`config.mk`:
```
export PLATFORM = asap7
export DESIGN_NAME = load_store_unit_flat
export DESIGN_NICKNAME = d
export VERILOG_FILES = /design/src/rtl/lsu_pkg.sv /design/src/rtl/load_store_unit_if.sv /design/src/rtl/lsu_lane_align.sv /design/src/rtl/load_store_unit.sv /design/src/flat_wrapper.sv
export SDC_FILE = /design/constraint.sdc
export NUM_CORES = 1
export LEC_CHECK = 0
export BUFFER_PORTS_ARGS = -buffer_cell BUFx2_ASAP7_75t_R
export CAP_MARGIN = 10
export CORE_MARGIN = 2
export CORE_UTILIZATION = 56
export CORNER = TC
export DETAILED_ROUTE_END_ITERATION = 16
export GPL_TIMING_DRIVEN = 1
export PLACE_DENSITY = 0.82
export RECOVER_POWER = 100
export REMOVE_ABC_BUFFERS = 1
export SYNTH_ARGS = -nofsm -noshare
export SYNTH_HDL_FRONTEND = slang
export SYNTH_SLANG_ARGS = --single-unit
```
`constraint.sdc`:
```
# times in ps, capacitances in fF
create_clock -name clk -period 599 [get_ports clk]
set_clock_uncertainty 20 [all_clocks]
set_input_delay 29.95 -clock clk [delete_from_list [all_inputs] [get_ports clk]]
set_output_delay 29.95 -clock clk [all_outputs]
set_load 1 [all_outputs]
```
`src/rtl/lsu_pkg.sv`:
```
// Shared definitions for the load/store unit: RV32I size codes, FSM states
// and the funct3 legality check.
package lsu_pkg;

    localparam logic [2:0] F3_B  = 3'b000;
    localparam logic [2:0] F3_H  = 3'b001;
    localparam logic [2:0] F3_W  = 3'b010;
    localparam logic [2:0] F3_BU = 3'b100;
    localparam logic [2:0] F3_HU = 3'b101;

    typedef enum logic [2:0] {
        IDLE,
        LOAD,
        WRITE,
        RMW_RD,
        RMW_WR,
        RESP
    } lsu_state_e;

    // Unsigned sizes only make sense for loads.
    function automatic logic f3_illegal(input logic [2:0] f3, input logic store);
        case (f3)
            F3_B, F3_H, F3_W: return 1'b0;
            F3_BU, F3_HU:     return store;
            default:          return 1'b1;
        endcase
    endfunction

endpackage

```
`src/rtl/load_store_unit_if.sv`:
```
// CPU-side request/response channel and memory-side bus of the load/store unit.
interface lsu_cpu_if #(parameter int WIDTH = 32);
    logic             req_valid;
    logic             req_ready;
    logic             req_store;
    logic [2:0]       req_funct3;
    logic [WIDTH-1:0] req_addr;
    logic [WIDTH-1:0] req_wdata;
    logic             resp_valid;
    logic [WIDTH-1:0] resp_rdata;
    logic             resp_err;

    modport master (output req_valid, req_store, req_funct3, req_addr, req_wdata,
                    input  req_ready, resp_valid, resp_rdata, resp_err);
    modport slave  (input  req_valid, req_store, req_funct3, req_addr, req_wdata,
                    output req_ready, resp_valid, resp_rdata, resp_err);
endinterface

interface lsu_mem_if #(parameter int WIDTH = 32);
    logic             MemRead;
    logic             MemWrite;
    logic [WIDTH-1:0] mem_addr;
    logic [WIDTH-1:0] mem_wdata;
    logic [WIDTH-1:0] mem_rdata;

    modport master (output MemRead, MemWrite, mem_addr, mem_wdata, input mem_rdata);
    modport slave  (input MemRead, MemWrite, mem_addr, mem_wdata, output mem_rdata);
endinterface

```
`src/rtl/lsu_lane_align.sv`:
```
// Byte/halfword lane handling: extracts and extends a load lane, and merges
// store data into a word for read-modify-write.
module lsu_lane_align #(
    parameter int WIDTH = 32
) (
    input  logic [WIDTH-1:0] word,
    input  logic [1:0]       offset,
    input  logic [1:0]       size,
    input  logic             sign_ext,
    input  logic [WIDTH-1:0] st_data,
    output logic [WIDTH-1:0] ld_val,
    output logic [WIDTH-1:0] st_word
);

    logic [7:0]  byte_v;
    logic [15:0] half_v;

    always_comb begin
        byte_v  = word[{offset, 3'b000} +: 8];
        half_v  = word[{offset[1], 4'b0000} +: 16];
        ld_val  = word;
        st_word = st_data;
        case (size)
            2'b00: begin
                ld_val  = {{(WIDTH-8){sign_ext & byte_v[7]}}, byte_v};
                st_word = word;
                st_word[{offset, 3'b000} +: 8] = st_data[7:0];
            end
            2'b01: begin
                ld_val  = {{(WIDTH-16){sign_ext & half_v[15]}}, half_v};
                st_word = word;
                st_word[{offset[1], 4'b0000} +: 16] = st_data[15:0];
            end
            default: ;
        endcase
    end

endmodule

```
`src/rtl/load_store_unit.sv`:
```
// Load/store unit: byte/half/word access over a word-only data memory, with
// sub-word stores done as read-modify-write. LSU_MISALIGN_TRAP_EN turns
// misaligned H/W accesses into errors instead of masking the low address bits.
module load_store_unit
    import lsu_pkg::*;
#(
    parameter int WIDTH = 32
) (
    input  logic     clk,
    input  logic     reset,
    lsu_cpu_if.slave cpu,
    lsu_mem_if.master mem
);

    lsu_state_e       state_q, state_d;
    logic             store_q, store_d;
    logic [2:0]       f3_q, f3_d;
    logic [WIDTH-1:0] addr_q, addr_d;
    logic [WIDTH-1:0] wdata_q, wdata_d;
    logic [WIDTH-1:0] rdata_q, rdata_d;
    logic [WIDTH-1:0] rmw_q, rmw_d;
    logic             err_q, err_d;

    logic             misalign;
    logic [1:0]       offset;
    logic [WIDTH-1:0] align_word, ld_val, st_word;

`ifdef LSU_MISALIGN_TRAP_EN
    assign misalign = (cpu.req_funct3[1:0] == 2'b01 && cpu.req_addr[0]) ||
                      (cpu.req_funct3[1:0] == 2'b10 && cpu.req_addr[1:0] != 2'b00);
`else
    assign misalign = 1'b0;
`endif

    // Offset is forced to the access alignment, which is also the masking
    // behaviour when misalignment is not trapped.
    always_comb begin
        case (f3_q[1:0])
            2'b00:   offset = addr_q[1:0];
            2'b01:   offset = {addr_q[1], 1'b0};
            default: offset = 2'b00;
        endcase
    end

    assign align_word = (state_q == RMW_WR) ? rmw_q : mem.mem_rdata;

    lsu_lane_align #(.WIDTH(WIDTH)) u_align (
        .word    (align_word),
        .offset  (offset),
        .size    (f3_q[1:0]),
        .sign_ext(~f3_q[2]),
        .st_data (wdata_q),
        .ld_val  (ld_val),
        .st_word (st_word)
    );

    always_comb begin
        state_d = state_q;
        store_d = store_q;
        f3_d    = f3_q;
        addr_d  = addr_q;
        wdata_d = wdata_q;
        rdata_d = rdata_q;
        rmw_d   = rmw_q;
        err_d   = err_q;
        case (state_q)
            IDLE: if (cpu.req_valid) begin
                store_d = cpu.req_store;
                f3_d    = cpu.req_funct3;
                addr_d  = cpu.req_addr;
                wdata_d = cpu.req_wdata;
                rdata_d = '0;
                err_d   = f3_illegal(cpu.req_funct3, cpu.req_store) | misalign;
                if (err_d)                     state_d = RESP;
                else if (!cpu.req_store)       state_d = LOAD;
                else if (cpu.req_funct3 == F3_W) state_d = WRITE;
                else                           state_d = RMW_RD;
            end
            LOAD: begin
                rdata_d = ld_val;
                state_d = RESP;
            end
            WRITE:  state_d = RESP;
            RMW_RD: begin
                rmw_d   = mem.mem_rdata;
                state_d = RMW_WR;
            end
            RMW_WR: state_d = RESP;
            RESP:   state_d = IDLE;
            default: state_d = IDLE;
        endcase
    end

    always_ff @(posedge clk or posedge reset) begin
        if (reset) begin
            state_q <= IDLE;
            store_q <= 1'b0;
            f3_q    <= 3'b000;
            addr_q  <= '0;
            wdata_q <= '0;
            rdata_q <= '0;
            rmw_q   <= '0;
            err_q   <= 1'b0;
        end else begin
            state_q <= state_d;
            store_q <= store_d;
            f3_q    <= f3_d;
            addr_q  <= addr_d;
            wdata_q <= wdata_d;
            rdata_q <= rdata_d;
            rmw_q   <= rmw_d;
            err_q   <= err_d;
        end
    end

    // Strobes come straight from the state register so a reset kills them at once.
    assign cpu.req_ready  = (state_q == IDLE) && !reset;
    assign cpu.resp_valid = (state_q == RESP);
    assign cpu.resp_rdata = rdata_q;
    assign cpu.resp_err   = (state_q == RESP) && err_q;

    assign mem.MemRead   = (state_q == LOAD) || (state_q == RMW_RD);
    assign mem.MemWrite  = (state_q == WRITE) || (state_q == RMW_WR);
    assign mem.mem_addr  = {addr_q[WIDTH-1:2], 2'b00};
    assign mem.mem_wdata = (state_q == WRITE)  ? wdata_q :
                           (state_q == RMW_WR) ? st_word : '0;

endmodule

```
`src/flat_wrapper.sv`:
```
// flat-port wrapper written by rule: the top's interface ports become plain ports
module load_store_unit_flat import lsu_pkg::*;
#(
    parameter int WIDTH = 32
)
  (clk, reset, cpu_req_valid, cpu_req_store, cpu_req_funct3, cpu_req_addr, cpu_req_wdata, cpu_req_ready, cpu_resp_valid, cpu_resp_rdata, cpu_resp_err, mem_MemRead, mem_MemWrite, mem_mem_addr, mem_mem_wdata, mem_mem_rdata);
  lsu_cpu_if #(.WIDTH(WIDTH)) cpu_i ();
  lsu_mem_if #(.WIDTH(WIDTH)) mem_i ();
  input  logic clk;
  input  logic reset;
  input wire logic [$bits(cpu_i.req_valid)-1:0] cpu_req_valid;
  input wire logic [$bits(cpu_i.req_store)-1:0] cpu_req_store;
  input wire logic [$bits(cpu_i.req_funct3)-1:0] cpu_req_funct3;
  input wire logic [$bits(cpu_i.req_addr)-1:0] cpu_req_addr;
  input wire logic [$bits(cpu_i.req_wdata)-1:0] cpu_req_wdata;
  output wire logic [$bits(cpu_i.req_ready)-1:0] cpu_req_ready;
  output wire logic [$bits(cpu_i.resp_valid)-1:0] cpu_resp_valid;
  output wire logic [$bits(cpu_i.resp_rdata)-1:0] cpu_resp_rdata;
  output wire logic [$bits(cpu_i.resp_err)-1:0] cpu_resp_err;
  output wire logic [$bits(mem_i.MemRead)-1:0] mem_MemRead;
  output wire logic [$bits(mem_i.MemWrite)-1:0] mem_MemWrite;
  output wire logic [$bits(mem_i.mem_addr)-1:0] mem_mem_addr;
  output wire logic [$bits(mem_i.mem_wdata)-1:0] mem_mem_wdata;
  input wire logic [$bits(mem_i.mem_rdata)-1:0] mem_mem_rdata;
  assign cpu_i.req_valid = cpu_req_valid;
  assign cpu_i.req_store = cpu_req_store;
  assign cpu_i.req_funct3 = cpu_req_funct3;
  assign cpu_i.req_addr = cpu_req_addr;
  assign cpu_i.req_wdata = cpu_req_wdata;
  assign cpu_req_ready = cpu_i.req_ready;
  assign cpu_resp_valid = cpu_i.resp_valid;
  assign cpu_resp_rdata = cpu_i.resp_rdata;
  assign cpu_resp_err = cpu_i.resp_err;
  assign mem_MemRead = mem_i.MemRead;
  assign mem_MemWrite = mem_i.MemWrite;
  assign mem_mem_addr = mem_i.mem_addr;
  assign mem_mem_wdata = mem_i.mem_wdata;
  assign mem_i.mem_rdata = mem_mem_rdata;
  load_store_unit #(.WIDTH(WIDTH)) u_core (.clk(clk), .reset(reset), .cpu(cpu_i), .mem(mem_i));
endmodule
```
* Word-level counts from Yosys, hierarchy flattened
Cells that the tools add are included.
Storage, ports and cells: memory bits (writable) 0, bits in read-only memories 0, input bits 103, bits in latches 0, memories kept 0, output and inout bits 101, bits in registers 135, word-level logic and storage cells 61
Operators by class: $lt $le $gt $ge 0, bitwise gates (word level) 3, divide/modulo/power cells 0, reduce and logical (&&, ||, !) cells 14, $mul 0, shift-type cells 6, $add $sub $neg 2, multiplexer cells 18, equality and inequality tests 11
Operator list (count):
- 32-bit one-hot mux with 2 select lines | 3
- 32-bit two-way mux | 4
- 32-bit bitwise mux | 2
- 16-bit by 7-bit variable shift with 32-bit output, first input constant | 1
- 8-bit by 7-bit variable shift with 32-bit output, first input constant | 1
- 16-bit by 7-bit variable part select with 32-bit output | 1
- 32-bit by 6-bit variable part select with 16-bit output | 1
- 32-bit by 6-bit variable part select with 8-bit output | 1
- 8-bit by 7-bit variable part select with 32-bit output | 1
- 5-bit negator with 7-bit output | 2
- 3-bit equality test, second input constant | 4
- 3-bit by 2-bit equality test with 1-bit output, second input constant | 3
- 3-bit two-way mux | 3
- 3-bit one-hot mux with 3 select lines | 1
- 3-bit by 1-bit equality test with 1-bit output, second input constant | 2
- 3-bit logical NOT | 2
- 3-bit OR reduction | 2
- 2-bit one-hot mux with 2 select lines | 1
- 2-bit AND reduction | 2
- 1-bit two-way mux | 3
- 1-bit bitwise AND | 2
- 2-bit by 1-bit equality test with 1-bit output, second input constant | 1
- 1-bit logical AND | 2
- 2-bit logical NOT | 1
- 7 further kinds | 8

* Depth between registers and ports, before layout
Gate-level depths: netlist (run 1).
word-level depth 8, mapped depth 9, depth with buffers taken out 6

* By module
From an unflattened synthesis (run 1), not the netlist that was laid out.
Unflattened totals: cell total of the unflattened synthesis 915, area total of the unflattened synthesis 122.297 um^2
By module, submodules not included:
- load_store_unit | instances 1, sequential area each 51.176 um^2, area an instance 100.121 um^2, cells an instance 716
- lsu_lane_align | instances 1, sequential area each 0.000 um^2, area an instance 22.176 um^2, cells an instance 199

* Worst setup path after synthesis (run 1)
No wires, ideal clock.
kind input port to output port, start point input reset, end point output cpu_req_ready, path buffers 0, stages 2, data required time 549.0 ps, slack 24.7 ps, data arrival time 524.4 ps, cell sequence INVx1 -> AND3x1
Between the ends: cells in the longest elaborated chain, start to end 2
Ends and longest elaborated chain:
- start: declaration | RTL line flat_wrapper.sv:10 | input logic reset;
- 1-bit logical NOT (no source line)
- 1-bit logical AND | RTL line load_store_unit.sv:117 | assign cpu.req_ready = (state_q == IDLE) && !reset;
- end: declaration | RTL line flat_wrapper.sv:16 | output wire logic [$bits(cpu_i.req_ready)-1:0] cpu_req_ready;
Every way passes these cells.

* Final worst setup path (run 1)
start point register u_core.state_q[1], end point output mem_mem_wdata[12]
Between the ends: cells in the longest elaborated chain, start to end 6, elaborated cells between the ends (all ways) 8, those cells by class eq/ne (2); mux (6)
Ends and longest elaborated chain:
- start: declaration | RTL line load_store_unit.sv:15 | lsu_state_e state_q, state_d;
- start signal: assignment | RTL line load_store_unit.sv:105 | state_q <= state_d;
- 3-bit equality test | RTL line load_store_unit.sv:45, load_store_unit.sv:126
- 32-bit two-way mux | RTL line load_store_unit.sv:45 | assign align_word = (state_q == RMW_WR) ? rmw_q : mem.mem_rdata;
- 32-bit bitwise mux (on tied branches) | RTL line lsu_lane_align.sv:32, lsu_lane_align.sv:27
- 32-bit one-hot mux with 2 select lines | RTL line lsu_lane_align.sv:23 | case (size)
- 32-bit two-way mux | RTL line load_store_unit.sv:126 | (state_q == RMW_WR) ? st_word : '0;
- 32-bit two-way mux (*) | RTL line load_store_unit.sv:125 | assign mem.mem_wdata = (state_q == WRITE) ? wdata_q :
- end: declaration | RTL line flat_wrapper.sv:23 | output wire logic [$bits(mem_i.mem_wdata)-1:0] mem_mem_wdata;
Mark *: on every way between the ends. The rest lies on a longest branch, timed or not.

==> results list, run 1 <==
- Wires add up to 4.198 mm.
- The fraction of the mapped netlist area in compound gates was 0.3039.
- CTS sink count: 135
- On the critical path, the stage with the largest delay is an instance of DFFASRHQNx1_ASAP7_75t_R.
- Of the synthesized area, sequential elements account for 0.4217.
- Final setup violation count: 0
- Synth Instances: 928
- In this run the count of I/O pins placed on the die edge is 204.
- On the worst path, the slowest cell contributes a delay of 90 ps.
- From synthesis to final layout, the design area changed by 38.62%.
* Detailed-route via count: 12.20k
- Placeable core region: 209.4 um2
* Fraction of final layout cells sized beyond drive strength 1: 0.5520
- Biggest area contributors in the synthesized netlist: DFFASRHQNx1_ASAP7_75t_R (42%), OA21x2_ASAP7_75t_R (13%), AO21x1_ASAP7_75t_R (6.1%), BUFx2_ASAP7_75t_R (5.3%), INVx1_ASAP7_75t_R (4.5%)
- At the end of the flow, the number of nets in the layout was 1640.
- The share of synthesized area in the top cell type comes to 0.4217.
* Number of antenna-violating nets in the routed design: 0
- TritonCTS built the clock tree.
- Overflow left after global routing: 0
- In this run the deepest clock path goes through 2 buffers.
* Data arrival time of the worst path: 499 ps
* Clk root buf: BUFx4_ASAP7_75t_R
* Minimum clock period after layout: 548.7 ps
- Summing all multi-input logic gate instances after layout gives 56.54 um2.
* Max cap viols: 0
- Of the available clock period, the critical path in the final layout requires 0.9161.
- For this run, the detailed router's first-pass iteration total came to 7.
- The critical path is of the reg -> out type.
* Gpl congestion: 0.6437
* Count of state elements after synthesis: 135
- Drt initial violations: 421
* Maximum fanout along the worst path: 28
- Number of different library cells in the post-synthesis netlist: 34
* Starting utilization of the core area: 0.5795
- Leakage dissipation: 130.9 nW
- Type of the tightest min-delay check: in -> reg
* GRT Overall Usage: 0.1322
* Post-synth top flop: DFFASRHQNx1_ASAP7_75t_R
* First-pass GRT wire length: 5.818 mm
- For this run, the number of Yosys warnings is 1.
- In the final layout, flip-flops and latches occupy 51.18 um2.
- The checks that failed: slew limit.
- Clock slew at reported path FFs: 16 ps
- The worst pin sits at a relative slew slack of -0.09451.
- Mean routed wirelength per cell: 2.537 um
* Number of I/O port buffers: 201
- After clock tree synthesis, the repair step resized 0 gates.
- CP startpoint kind: flop
* Status: finished with violations
* Final Hold Violating Endpoints: 0
- The mapped netlist covers 121.3 um2.
- Sequence of cells on the critical path: AND2x4 -> NAND2x1 -> BUFx6f -> AO21x1 -> OA211x2 -> OR3x1 -> AO32x1 -> BUFx2
- STA classifies the critical path endpoint as an output pin.
- Final-layout fill cell count: 906
- Setup repair after global routing left no endpoint under its margin.
- For this run, asynchronously set or reset flops after synthesis account for 1.000.
- Xor-xnor portion of the synthesized cell area: 0
* Die outline area: 350.4 um2
- Fin Setup TNS: 0 ps
* DIE WIDTH: 18.72 um
- Dominant combinational cell family by area after synthesis: compound AO/OA/AOI/OAI gates
- DFFASRHQNx1_ASAP7_75t_R takes more of the synthesized area than any other cell.
- CP top delay family: simple AND/OR/NAND/NOR gates
- The repair_antennas step left the layout with diodes totalling 0.
- Power per cell area: 11750 nW/um2
* Avg Cell Area, Syn: 0.1308 um2
- Final Max Slew Viols: 103
* TritonCTS buffer count: 17
- Of the total synthesized cell area, the portion taken by full adders, half adders and majority gates is 0.
- Of the total synthesized cell area, the portion taken by AND, OR, NAND and NOR gates is 0.1626.
- Number of cell rows: 53
- The via count of the first global-routing pass was 10.58k.
* DRC viols: 0
- At the later pin of the worst-skew pair, clock insertion delay measures 87 ps.
- In the routed layout, each cell is associated on average with a via count of 7.372.
* Crit path buffers/inverters: 2
* Required time reported for the critical path endpoint: 549 ps
* Cell Count Post-Placement: 1282
- Placed wire-length estimate after detailed placement: 2.619 mm
- For the pin with the worst max-slew slack, the measured transition is 350.2 ps.
- From bottom edge to top edge, the die measures 18.72 um.
* Worst-case vdd ir drop: 4.241 mV
* Non-filler instance count after layout: 1655
- Largest net degree at the start of global routing: 80
- CTS H-tree depth: 4
- Upper clock frequency limit: 1822 MHz
## worst reg2reg max path, stage by stage, from the launching register on
cell                     delay (ps)
DFFASRHQNx1_ASAP7_75t_R          90
NAND2x1_ASAP7_75t_R              62
OR3x1_ASAP7_75t_R                33
BUFx2_ASAP7_75t_R               109
OR2x2_ASAP7_75t_R               117
BUFx2_ASAP7_75t_R                21
OA21x2_ASAP7_75t_R               21
## report_power, final
part           switching (mW)  internal, mW  total [mW]
combinational           0.550         0.588        1.14
sequential              0.110         0.462       0.571
clock                   0.117         0.150       0.267
total                   0.777          1.20        1.98
## cells in the final DEF (no fill, tap or decap), drive strengths merged, types with 21 or more instances in the layout
cell type	netlist	routed
AO32	21	21
DFFASRHQN	135	135
NAND2	63	63
AND2	22	22
AO21	85	85
OR2	58	58
AND3	34	34
OA211	21	21
OA21	153	153
AO221	21	21
TIEHI	1	135
INV	127	135
OR3	23	23
BUF	100	577
## final timing paths
kind	start	endpoint	slack (ps)	cells past startpoint
worst max-delay path	u_core.state_q[1]$_DFFE_PP0P_	mem_mem_wdata[12]	50	8
worst min-delay path	mem_mem_rdata[30]	u_core.rmw_q[30]$_DFFE_PP0P_	2	5
worst max register to register	u_core.state_q[1]$_DFFE_PP0P_	u_core.wdata_q[18]$_DFFE_PP0P_	105	6
worst min register to register	u_core.addr_q[9]$_DFFE_PP0P_	u_core.addr_q[9]$_DFFE_PP0P_	52	2
max in group asynchronous	reset	u_core.wdata_q[12]$_DFFE_PP0P_	401	5
min in group asynchronous	reset	u_core.addr_q[27]$_DFFE_PP0P_	28	5
## through the flow
stage	hold slack (ps)	worst slack [ps]	util	instance area, um2	power (mW)
6_report	1.901	50.26	0.8032	168.2	1.976
5_1_grt	-0.02995	41.14	0.8032	168.2	2.021
4_1_cts	-37.82	59.63	0.7771	162.7	1.921
3_5_place_dp	27.15	152.0	0.6604	138.3	1.577
3_3_place_gp	27.38	159.7	0.6604	138.3	1.568
2_1_floorplan	11.58	7.741	-	119.4	1.322
## synthesized netlist by cell type, types with 2 or more instances
cell type                instances
OA31x2_ASAP7_75t_R               2
OR3x1_ASAP7_75t_R               23
AND3x1_ASAP7_75t_R              34
INVx2_ASAP7_75t_R                2
BUFx3_ASAP7_75t_R                5
AO21x1_ASAP7_75t_R              85
OA21x2_ASAP7_75t_R             153
OR4x1_ASAP7_75t_R                2
DFFASRHQNx1_ASAP7_75t_R        135
AO221x1_ASAP7_75t_R             21
AO32x1_ASAP7_75t_R              21
NAND2x1_ASAP7_75t_R             62
BUFx6f_ASAP7_75t_R               6
OA211x2_ASAP7_75t_R             21
NOR2x1_ASAP7_75t_R              20
BUFx2_ASAP7_75t_R               88
AND2x2_ASAP7_75t_R              20
AND2x4_ASAP7_75t_R               2
AO222x2_ASAP7_75t_R              3
OAI22x1_ASAP7_75t_R             17
INVx1_ASAP7_75t_R              124
AOI21x1_ASAP7_75t_R              2
AO22x1_ASAP7_75t_R               2
OAI21x1_ASAP7_75t_R              7
OA222x2_ASAP7_75t_R              3
OA22x2_ASAP7_75t_R               3
OR2x2_ASAP7_75t_R               58
## layer usage
metal / GRT usage / vias up / wire length (um)
M1: - / 4200 / -
M2: 0.2677 / 6180 / 1067
M3: 0.2698 / 1501 / 2078
M4: 0.05401 / 313 / 718
M5: 0.05692 / 7 / 329
M6: 0 / 0 / 4
M7: 0 / - / 0
## registers in the layout (all words and copies together), names as in the netlist
register               flops
u_core.err_q               1
u_core.addr_q             32
u_core.f3_q                3
u_core.wdata_q            32
u_core.cpu.resp_rdata     32
u_core.state_q             3
u_core.rmw_q              32
## what timing repair did
| item | in CTS | in global routing |
|---|---|---|
| setup buffers | 0 | 0 |
| hold endpoints to repair | 142 | 52 |
| hold buffers | 264 | 78 |
| setup endpoints to repair | 0 | 0 |
## cell families (layout without fill, tap and decap cells)
| logic type | Yosys count | count (layout) |
|---|---|---|
| compound gates | 341 | 341 |
| simple gates | 223 | 223 |
| other cells | 2 | 137 |
| buf+inv | 227 | 713 |
| flops | 135 | 135 |
## area by class of cell
class / count / share of cell area
clock buffer: 22 / 0.02496
clock inverter: 9 / 0.005894
inverter: 127 / 0.03354
multi-input combinational: 564 / 0.3361
sequential: 135 / 0.3042
tap: 106 / 0.01838
tie: 137 / 0.03562
timing repair buffer: 555 / 0.2412
(Power assumes the default switching activity.)
==> inputs of run 2 (changes only) <==
==> constraint.sdc (replaced) <==
# times in ps, capacitances in fF
create_clock -name clk -period 599 [get_ports clk]
set_clock_uncertainty 20 [all_clocks]
set_input_delay 59.9 -clock clk [delete_from_list [all_inputs] [get_ports clk]]
set_output_delay 59.9 -clock clk [all_outputs]
set_load 1 [all_outputs]
==> results list, run 2 (same netlist as run 1, synthesis figures left out) <==
- The routed length per placed instance is 2.453 um (-3.3%).
* Final setup violation count: 0 (unchanged)
* Place WS: 134.6 ps (-17.36 ps)
- The via total after detailed routing was 10.94k (-10%).
- The last weighted congestion value of the routability-driven placer is 0.6197 (-3.7%).
* Leakage dissipation: 114.1 nW (-13%)
* Sum of routed wire length over all layers: 3.603 mm (-14%)
- Traced cell by cell, the critical path runs through AND2x4 -> NAND2x1 -> BUFx2 -> NOR2x1 -> AO21x1 -> AO32x1 -> AO222x2 -> BUFx2.
- The endpoint arrival time on the critical path was 490 ps (-9 ps).
- RSZ-0062 raised after global routing: no
- Final-layout fill cell count: 1080 (+19%)
- Clock latency of the later-clocked register in the worst-skew pair: 85 ps (-2 ps)
* Type of the tightest min-delay check: in -> reg
* Cell depth of the worst hold path: 4 (-1)
* Largest net degree at the start of global routing: 61 (-24%)
- The core footprint is 209.4 um2 (unchanged).
- Cell Count Post-Placement: 1284 (+0.16%)
* DRT Pass-1 Iters: 4 (-3)
- The critical path's largest stage delay was 89 ps (about the same).
- TritonCTS built the clock tree.
- The final number of hold-violating endpoints was 0 (unchanged).
- Die outline area: 350.4 um2 (unchanged)
* Worst-margin pin slew: 363.5 ps (+13.28 ps)
* Slew margin rel.: -0.1360 (-0.04150)
- The count of nets after finishing was 1453 (-11%).
* Minimum clock period after layout: 569.4 ps (+20.70 ps)
* Non-filler instance count after layout: 1469 (-11%)
- Overflow left after global routing: 0 (unchanged)
- Power per cell area: 12070 nW/um2 (+2.7%)
- CP dominant cell by count: BUFx2_ASAP7_75t_R
- The antenna diode instance count came to 0 (unchanged).
* Reg2reg path depth: 5 (-1)
- The initial standard-cell utilization of the core came to 0.5795 (unchanged).
* Upper clock frequency limit: 1756 MHz (-3.6%)
- The total routing usage reported by global routing came to 0.1214 (-0.01072).
- Number of cell rows: 53 (unchanged)
* Number of I/O port buffers: 201 (unchanged)
- The worst setup path is launched from a flop.
- Status: finished with violations
- The violation count after the first detailed-routing iteration came to 401 (-4.8%).
- Crit path buffers/inverters: 2 (unchanged)
- The worst IR drop on VDD was 3.857 mV (-9.0%).
- IO Count: 204 (unchanged)
- TritonCTS buffer count: 17 (unchanged)
- The count of clock tree sinks is 135 (unchanged).
- DRC viols: 0 (unchanged)
- The number of stages on the worst setup path was 8 (unchanged).
- Die span in y: 18.72 um (unchanged)
* Clk root buf: BUFx4_ASAP7_75t_R
* Fraction of final layout cells sized beyond drive strength 1: 0.4908 (-0.06114)
* Crit path kind: reg -> out
* Slowest stage cell, crit path: DFFASRHQNx1_ASAP7_75t_R
* Required time reported for the critical path endpoint: 519 ps (-30 ps)
- CTS H-tree depth: 4 (unchanged)
- Fin Setup TNS: 0 ps (unchanged)
- The setup slack of the critical path after layout is 29.55 ps (-20.70 ps).
* Worst hold-check slack: 9.319 ps (+7.419 ps)
- Synth-to-layout area growth: 27.35%
* Number of global-route vias before repair: 9687 (-8.5%)
- Violations in the final reports: slew limit
* Number of antenna-violating nets in the routed design: 0 (unchanged)
- The maximum count of clock buffers along a single path came to 2 (unchanged).
- The post-route clock period utilization is 0.9507 (+0.03456).
* Clock slew at reported path FFs: 16 ps (about the same)
- Commonest non-fill, non-tap cells in the layout: BUFx2_ASAP7_75t_R (367), OA21x2_ASAP7_75t_R (153), DFFASRHQNx1_ASAP7_75t_R (135), TIEHIx1_ASAP7_75t_R (135), INVx1_ASAP7_75t_R (124)
* Endpoint class of the critical path: output pin
- Placed wire-length estimate after detailed placement: 2.594 mm (-0.95%)
* CP top delay family: simple AND/OR/NAND/NOR gates
* Maximum fanout along the worst path: 28 (unchanged)
- Setup Fix Bufs, Post-CTS: 0 (unchanged)
* Final Max Slew Viols: 40 (-61%)
* Leading cell type in the layout, fill and taps excluded: BUFx2_ASAP7_75t_R
- Max cap viols: 0 (unchanged)
- The global-route wire length before repair is 5.380 mm (-7.5%).
- The average vias per placed instance is 7.445 (+0.99%).
* DIE WIDTH: 18.72 um (unchanged)
run 2: cell count changes in the layout (fill, tap and decap cells not counted), sizes merged:
cell / delta
INV: +2
BUF: -188
run 2: worst reg2reg max path: cells and delay by family, from the launching register on:
family	cells	stage delay, ps
AO/OA/AOI/OAI	1	22
buffers and inverters	1	84
flip-flops	1	89
AND/OR/NAND/NOR	3	223
run 2: path summary, 6_finish.rpt:
check / slack (ps) / startpoint / end
max reg2reg: 140 / u_core.state_q[1]$_DFFE_PP0P_ / u_core.addr_q[12]$_DFFE_PP0P_
max: 30 / u_core.state_q[1]$_DFFE_PP0P_ / mem_mem_wdata[18]
min reg2reg: 51 / u_core.cpu.resp_rdata[7]$_DFFE_PP0P_ / u_core.cpu.resp_rdata[7]$_DFFE_PP0P_
min: 9 / cpu_req_addr[31] / u_core.addr_q[31]$_DFFE_PP0P_
min in group asynchronous: 91 / reset / u_core.addr_q[31]$_DFFE_PP0P_
max in group asynchronous: 232 / reset / u_core.rmw_q[12]$_DFFE_PP0P_
run 2: layout make-up:
cell class / instances / area, um2 / area share
inverter: 127 / 5.642 / 0.03651
clock buffer: 21 / 3.893 / 0.02519
sequential: 135 / 51.18 / 0.3312
multi-input combinational: 564 / 56.54 / 0.3659
clock inverter: 11 / 1.327 / 0.008586
tie: 137 / 5.992 / 0.03878
tap: 106 / 3.091 / 0.02000
timing repair buffer: 368 / 26.87 / 0.1739
run 2: timing repair:
action,4_1_cts,5_1_grt
hold endpoints to repair,137,1
hold buffers,152,1
resized for setup,0,0
run 2: metal layers:
layer | GRT usage | wire, um | part of all wire | up-vias
M7 | 0 | 0 | 0 | -
M6 | 0 | 0 | 0 | 0
M5 | 0.04041 | 226 | 0.063 | 0
M4 | 0.04345 | 587 | 0.16 | 198
M3 | 0.2449 | 1734 | 0.48 | 1190
M2 | 0.2659 | 1055 | 0.29 | 5722
M1 | - | - | - | 3827
run 2: stage by stage:
stage	area (um2)	power, mW	util
after floorplan	119.4	1.322	-
after global placement	138.5	1.568	0.6613
after detailed placement	138.5	1.576	0.6613
after CTS	154.8	1.856	0.7391
after global routing	154.5	1.919	0.7379
final	154.5	1.865	0.7379
run 2: power by group:
part	internal [mW]	total [mW]	switching, mW	leakage, nW
combinational	0.529	1.04	0.509	83.3
clock	0.143	0.262	0.119	7.09
sequential	0.461	0.565	0.104	23.7
==> inputs of run 3 (changes only) <==
--- a/config.mk
+++ b/config.mk
@@ -8,11 +8,10 @@
 export BUFFER_PORTS_ARGS = -buffer_cell BUFx2_ASAP7_75t_R
 export CAP_MARGIN = 10
 export CORE_MARGIN = 2
-export CORE_UTILIZATION = 56
+export CORE_UTILIZATION = 37
 export CORNER = TC
 export DETAILED_ROUTE_END_ITERATION = 16
 export GPL_TIMING_DRIVEN = 1
-export PLACE_DENSITY = 0.82
 export RECOVER_POWER = 100
 export REMOVE_ABC_BUFFERS = 1
 export SYNTH_ARGS = -nofsm -noshare
==> results list, run 3 (same netlist as run 1, synthesis figures left out) <==
- Status: finished with violations
- The checks that failed: slew limit.
- Crit path kind: reg -> out
- Placed cell area: 139.2 um2 (+0.55%)
* Commonest non-fill, non-tap cells in the layout: BUFx2_ASAP7_75t_R (361), OA21x2_ASAP7_75t_R (153), DFFASRHQNx1_ASAP7_75t_R (135), TIEHIx1_ASAP7_75t_R (135), INVx1_ASAP7_75t_R (124)
- The largest net degree at the start of global routing was 77 (+26%).
* End-of-flow core utilization: 0.4827 (-0.2553)
- Worst-case vdd ir drop: 3.013 mV (-22%)
- The violation count after the first detailed-routing iteration came to 347 (-13%).
- Die outline area: 488.8 um2 (+39%)
- First-pass GRT wire length: 5.713 mm (+6.2%)
- Clock tree from TritonCTS: done
* Mean routed wirelength per cell: 2.633 um (+7.3%)
- Leading cell type in the layout, fill and taps excluded: BUFx2_ASAP7_75t_R
- Fin Setup TNS: 0 ps (unchanged)
- The post-route clock period utilization is 0.9359 (-0.01472).
- The core footprint is 321.4 um2 (+53%).
- The clock group share of total power was 0.141 (about the same).
- Final Max Slew Viols: 20 (-50%)
- The post-route total power came to 1.871 mW (+0.30%).
- The share of power burned in registers was 0.299 (-0.004).
- The largest fanout of any net on the critical path was 28 (unchanged).
- The chip width came to 22.11 um (+18%).
- The post-route cell area is 155.1 um2 (+0.39%).
- The share of power burned in combinational logic is 0.560 (+0.004).
- The via count of the first global-routing pass is 9543 (-1.5%).
- In this run the clock root is driven by a BUFx4_ASAP7_75t_R.
* Final setup violation count: 0 (unchanged)
- Detailed-route via count: 10.58k (-3.3%)
* Gpl congestion: 0.5915 (-4.6%)
* Max cap viols: 0 (unchanged)
- The count of nets after finishing came to 1451 (-0.14%).
* Worst-margin pin slew: 322.0 ps (-41.55 ps)
* Overflow left after global routing: 0 (unchanged)
- Upper clock frequency limit: 1784 MHz (+1.6%)
- The setup slack of the critical path after layout came to 38.37 ps (+8.817 ps).
* Switching power as a share of total power: 0.3940 (+0.001691)
- The number of search-and-repair iterations in the first detailed-routing pass is 4 (unchanged).
- The number of nets with antenna violations after detailed routing came to 0 (unchanged).
- Sw power: 0.7372 mW (+0.73%)
- Minimum clock period after layout: 560.6 ps (-8.817 ps)
- Average vias per placed instance: 7.084 (-4.8%)
- The maximum count of clock buffers along a single path is 2 (unchanged).
- DRC viols: 0 (unchanged)
- Number of I/O port buffers: 201 (unchanged)
- The worst setup path is captured at an output pin.
- CP startpoint kind: flop
- The count of clock tree sinks came to 135 (unchanged).
* IO Count: 204 (unchanged)
* Number of cell rows: 66 (+25%)
- The H-tree level count came to 4 (unchanged).
- GRT Overall Usage: 0.09556 (-0.02587)
- Clock slew at reported path FFs: 17 ps (about the same)
- The initial standard-cell utilization of the core came to 0.3776 (-0.2019).
- The ratio of total power to cell area came to 12060 nW/um2 (about the same).
* Slew margin rel.: -0.006163 (+0.1298)
- The proportion of layout cells with a drive suffix above 1 is 0.4901 (-0.0007482).
- The endpoint arrival time on the critical path was 481 ps (-9 ps).
- The internal power consumption is 1.134 mW (about the same).
- Placed wire-length estimate after detailed placement: 2.842 mm (+9.5%)
- Final Hold Violating Endpoints: 0 (unchanged)
- The antenna diode instance count is 0 (unchanged).
* Clock latency of the later-clocked register in the worst-skew pair: 88 ps (+3 ps)
* Leakage dissipation: 113.9 nW (-0.16%)
- The height of the die came to 22.11 um (+18%).
* Type of the tightest min-delay check: in -> reg
- The data required time of the worst path came to 519 ps (about the same).
- Compared with the post-synthesis result, the final layout area differs by 27.84%.
* RSZ-0062 raised after global routing: no
* TritonCTS buffer count: 17 (unchanged)
- The setup fix buffers added after clock tree synthesis came to 0 (unchanged).
- The final routed wirelength across all metal layers is 3.931 mm (+9.1%).
- The setup slack at placement came to 132.2 ps (-2.458 ps).
[run 3: cell type report]
type	count	area (um2)
clock buffer	20	3.820
clock inverter	12	1.341
multi-input combinational	564	56.48
sequential	135	51.18
timing repair buffer	366	26.83
tap	132	3.849
fill	1858	166.3
tie	137	5.992
inverter	127	5.642
[run 3: stage by stage]
stage          std cells  hold WS, ps
5_1_grt             1493       0.8206
2_1_floorplan        963        41.53
6_report            1493        6.825
3_5_place_dp        1308        50.16
4_1_cts             1493        1.998
3_3_place_gp        1308        49.94
[run 3: per-layer routing]
layer / up-vias / routed length, um / global-route usage
M7: - / 0 / 0
M1: 3823 / - / -
M3: 759 / 1857 / 0.1894
M2: 5834 / 1409 / 0.2046
M4: 161 / 454 / 0.04065
M6: 0 / 0 / 0
M5: 0 / 210 / 0.03301
[run 3: critical path, cell delays in order, from the launching register on]
cell                     delay (ps)
DFFASRHQNx1_ASAP7_75t_R          88
AND2x4_ASAP7_75t_R               53
NAND2x1_ASAP7_75t_R              42
BUFx6f_ASAP7_75t_R               41
AO21x1_ASAP7_75t_R               35
OA211x2_ASAP7_75t_R              35
OR3x1_ASAP7_75t_R                28
AO32x1_ASAP7_75t_R               36
BUFx2_ASAP7_75t_R                24
[run 3: final timing paths]
kind,cells after the start,start,slack (ps),end
setup / recovery,8,u_core.state_q[1]$_DFFE_PP0P_,38,mem_mem_wdata[12]
hold / removal,4,cpu_req_addr[14],7,u_core.addr_q[14]$_DFFE_PP0P_
setup reg to reg,5,u_core.state_q[1]$_DFFE_PP0P_,137,u_core.addr_q[5]$_DFFE_PP0P_
hold reg to reg,2,u_core.rmw_q[8]$_DFFE_PP0P_,51,u_core.rmw_q[8]$_DFFE_PP0P_
max in group asynchronous,5,reset,376,u_core.wdata_q[23]$_DFFE_PP0P_
min in group asynchronous,5,reset,50,u_core.addr_q[16]$_DFFE_PP0P_
[run 3: repair_timing]
item,in CTS,in global routing
resized for setup,0,0
hold buffers,153,0
hold endpoints to repair,117,0
[run 3: power groups by stage]
| stage | clock network (mW) | registers [mW] | logic, mW |
|---|---|---|---|
| global placement | 0 | 0.564 | 1.03 |
| floorplan | 0 | 0.557 | 0.764 |
| global route | 0.276 | 0.566 | 1.10 |
| finish | 0.264 | 0.560 | 1.05 |
| detailed placement | 0 | 0.564 | 1.03 |
| CTS | 0.266 | 0.560 | 1.05 |
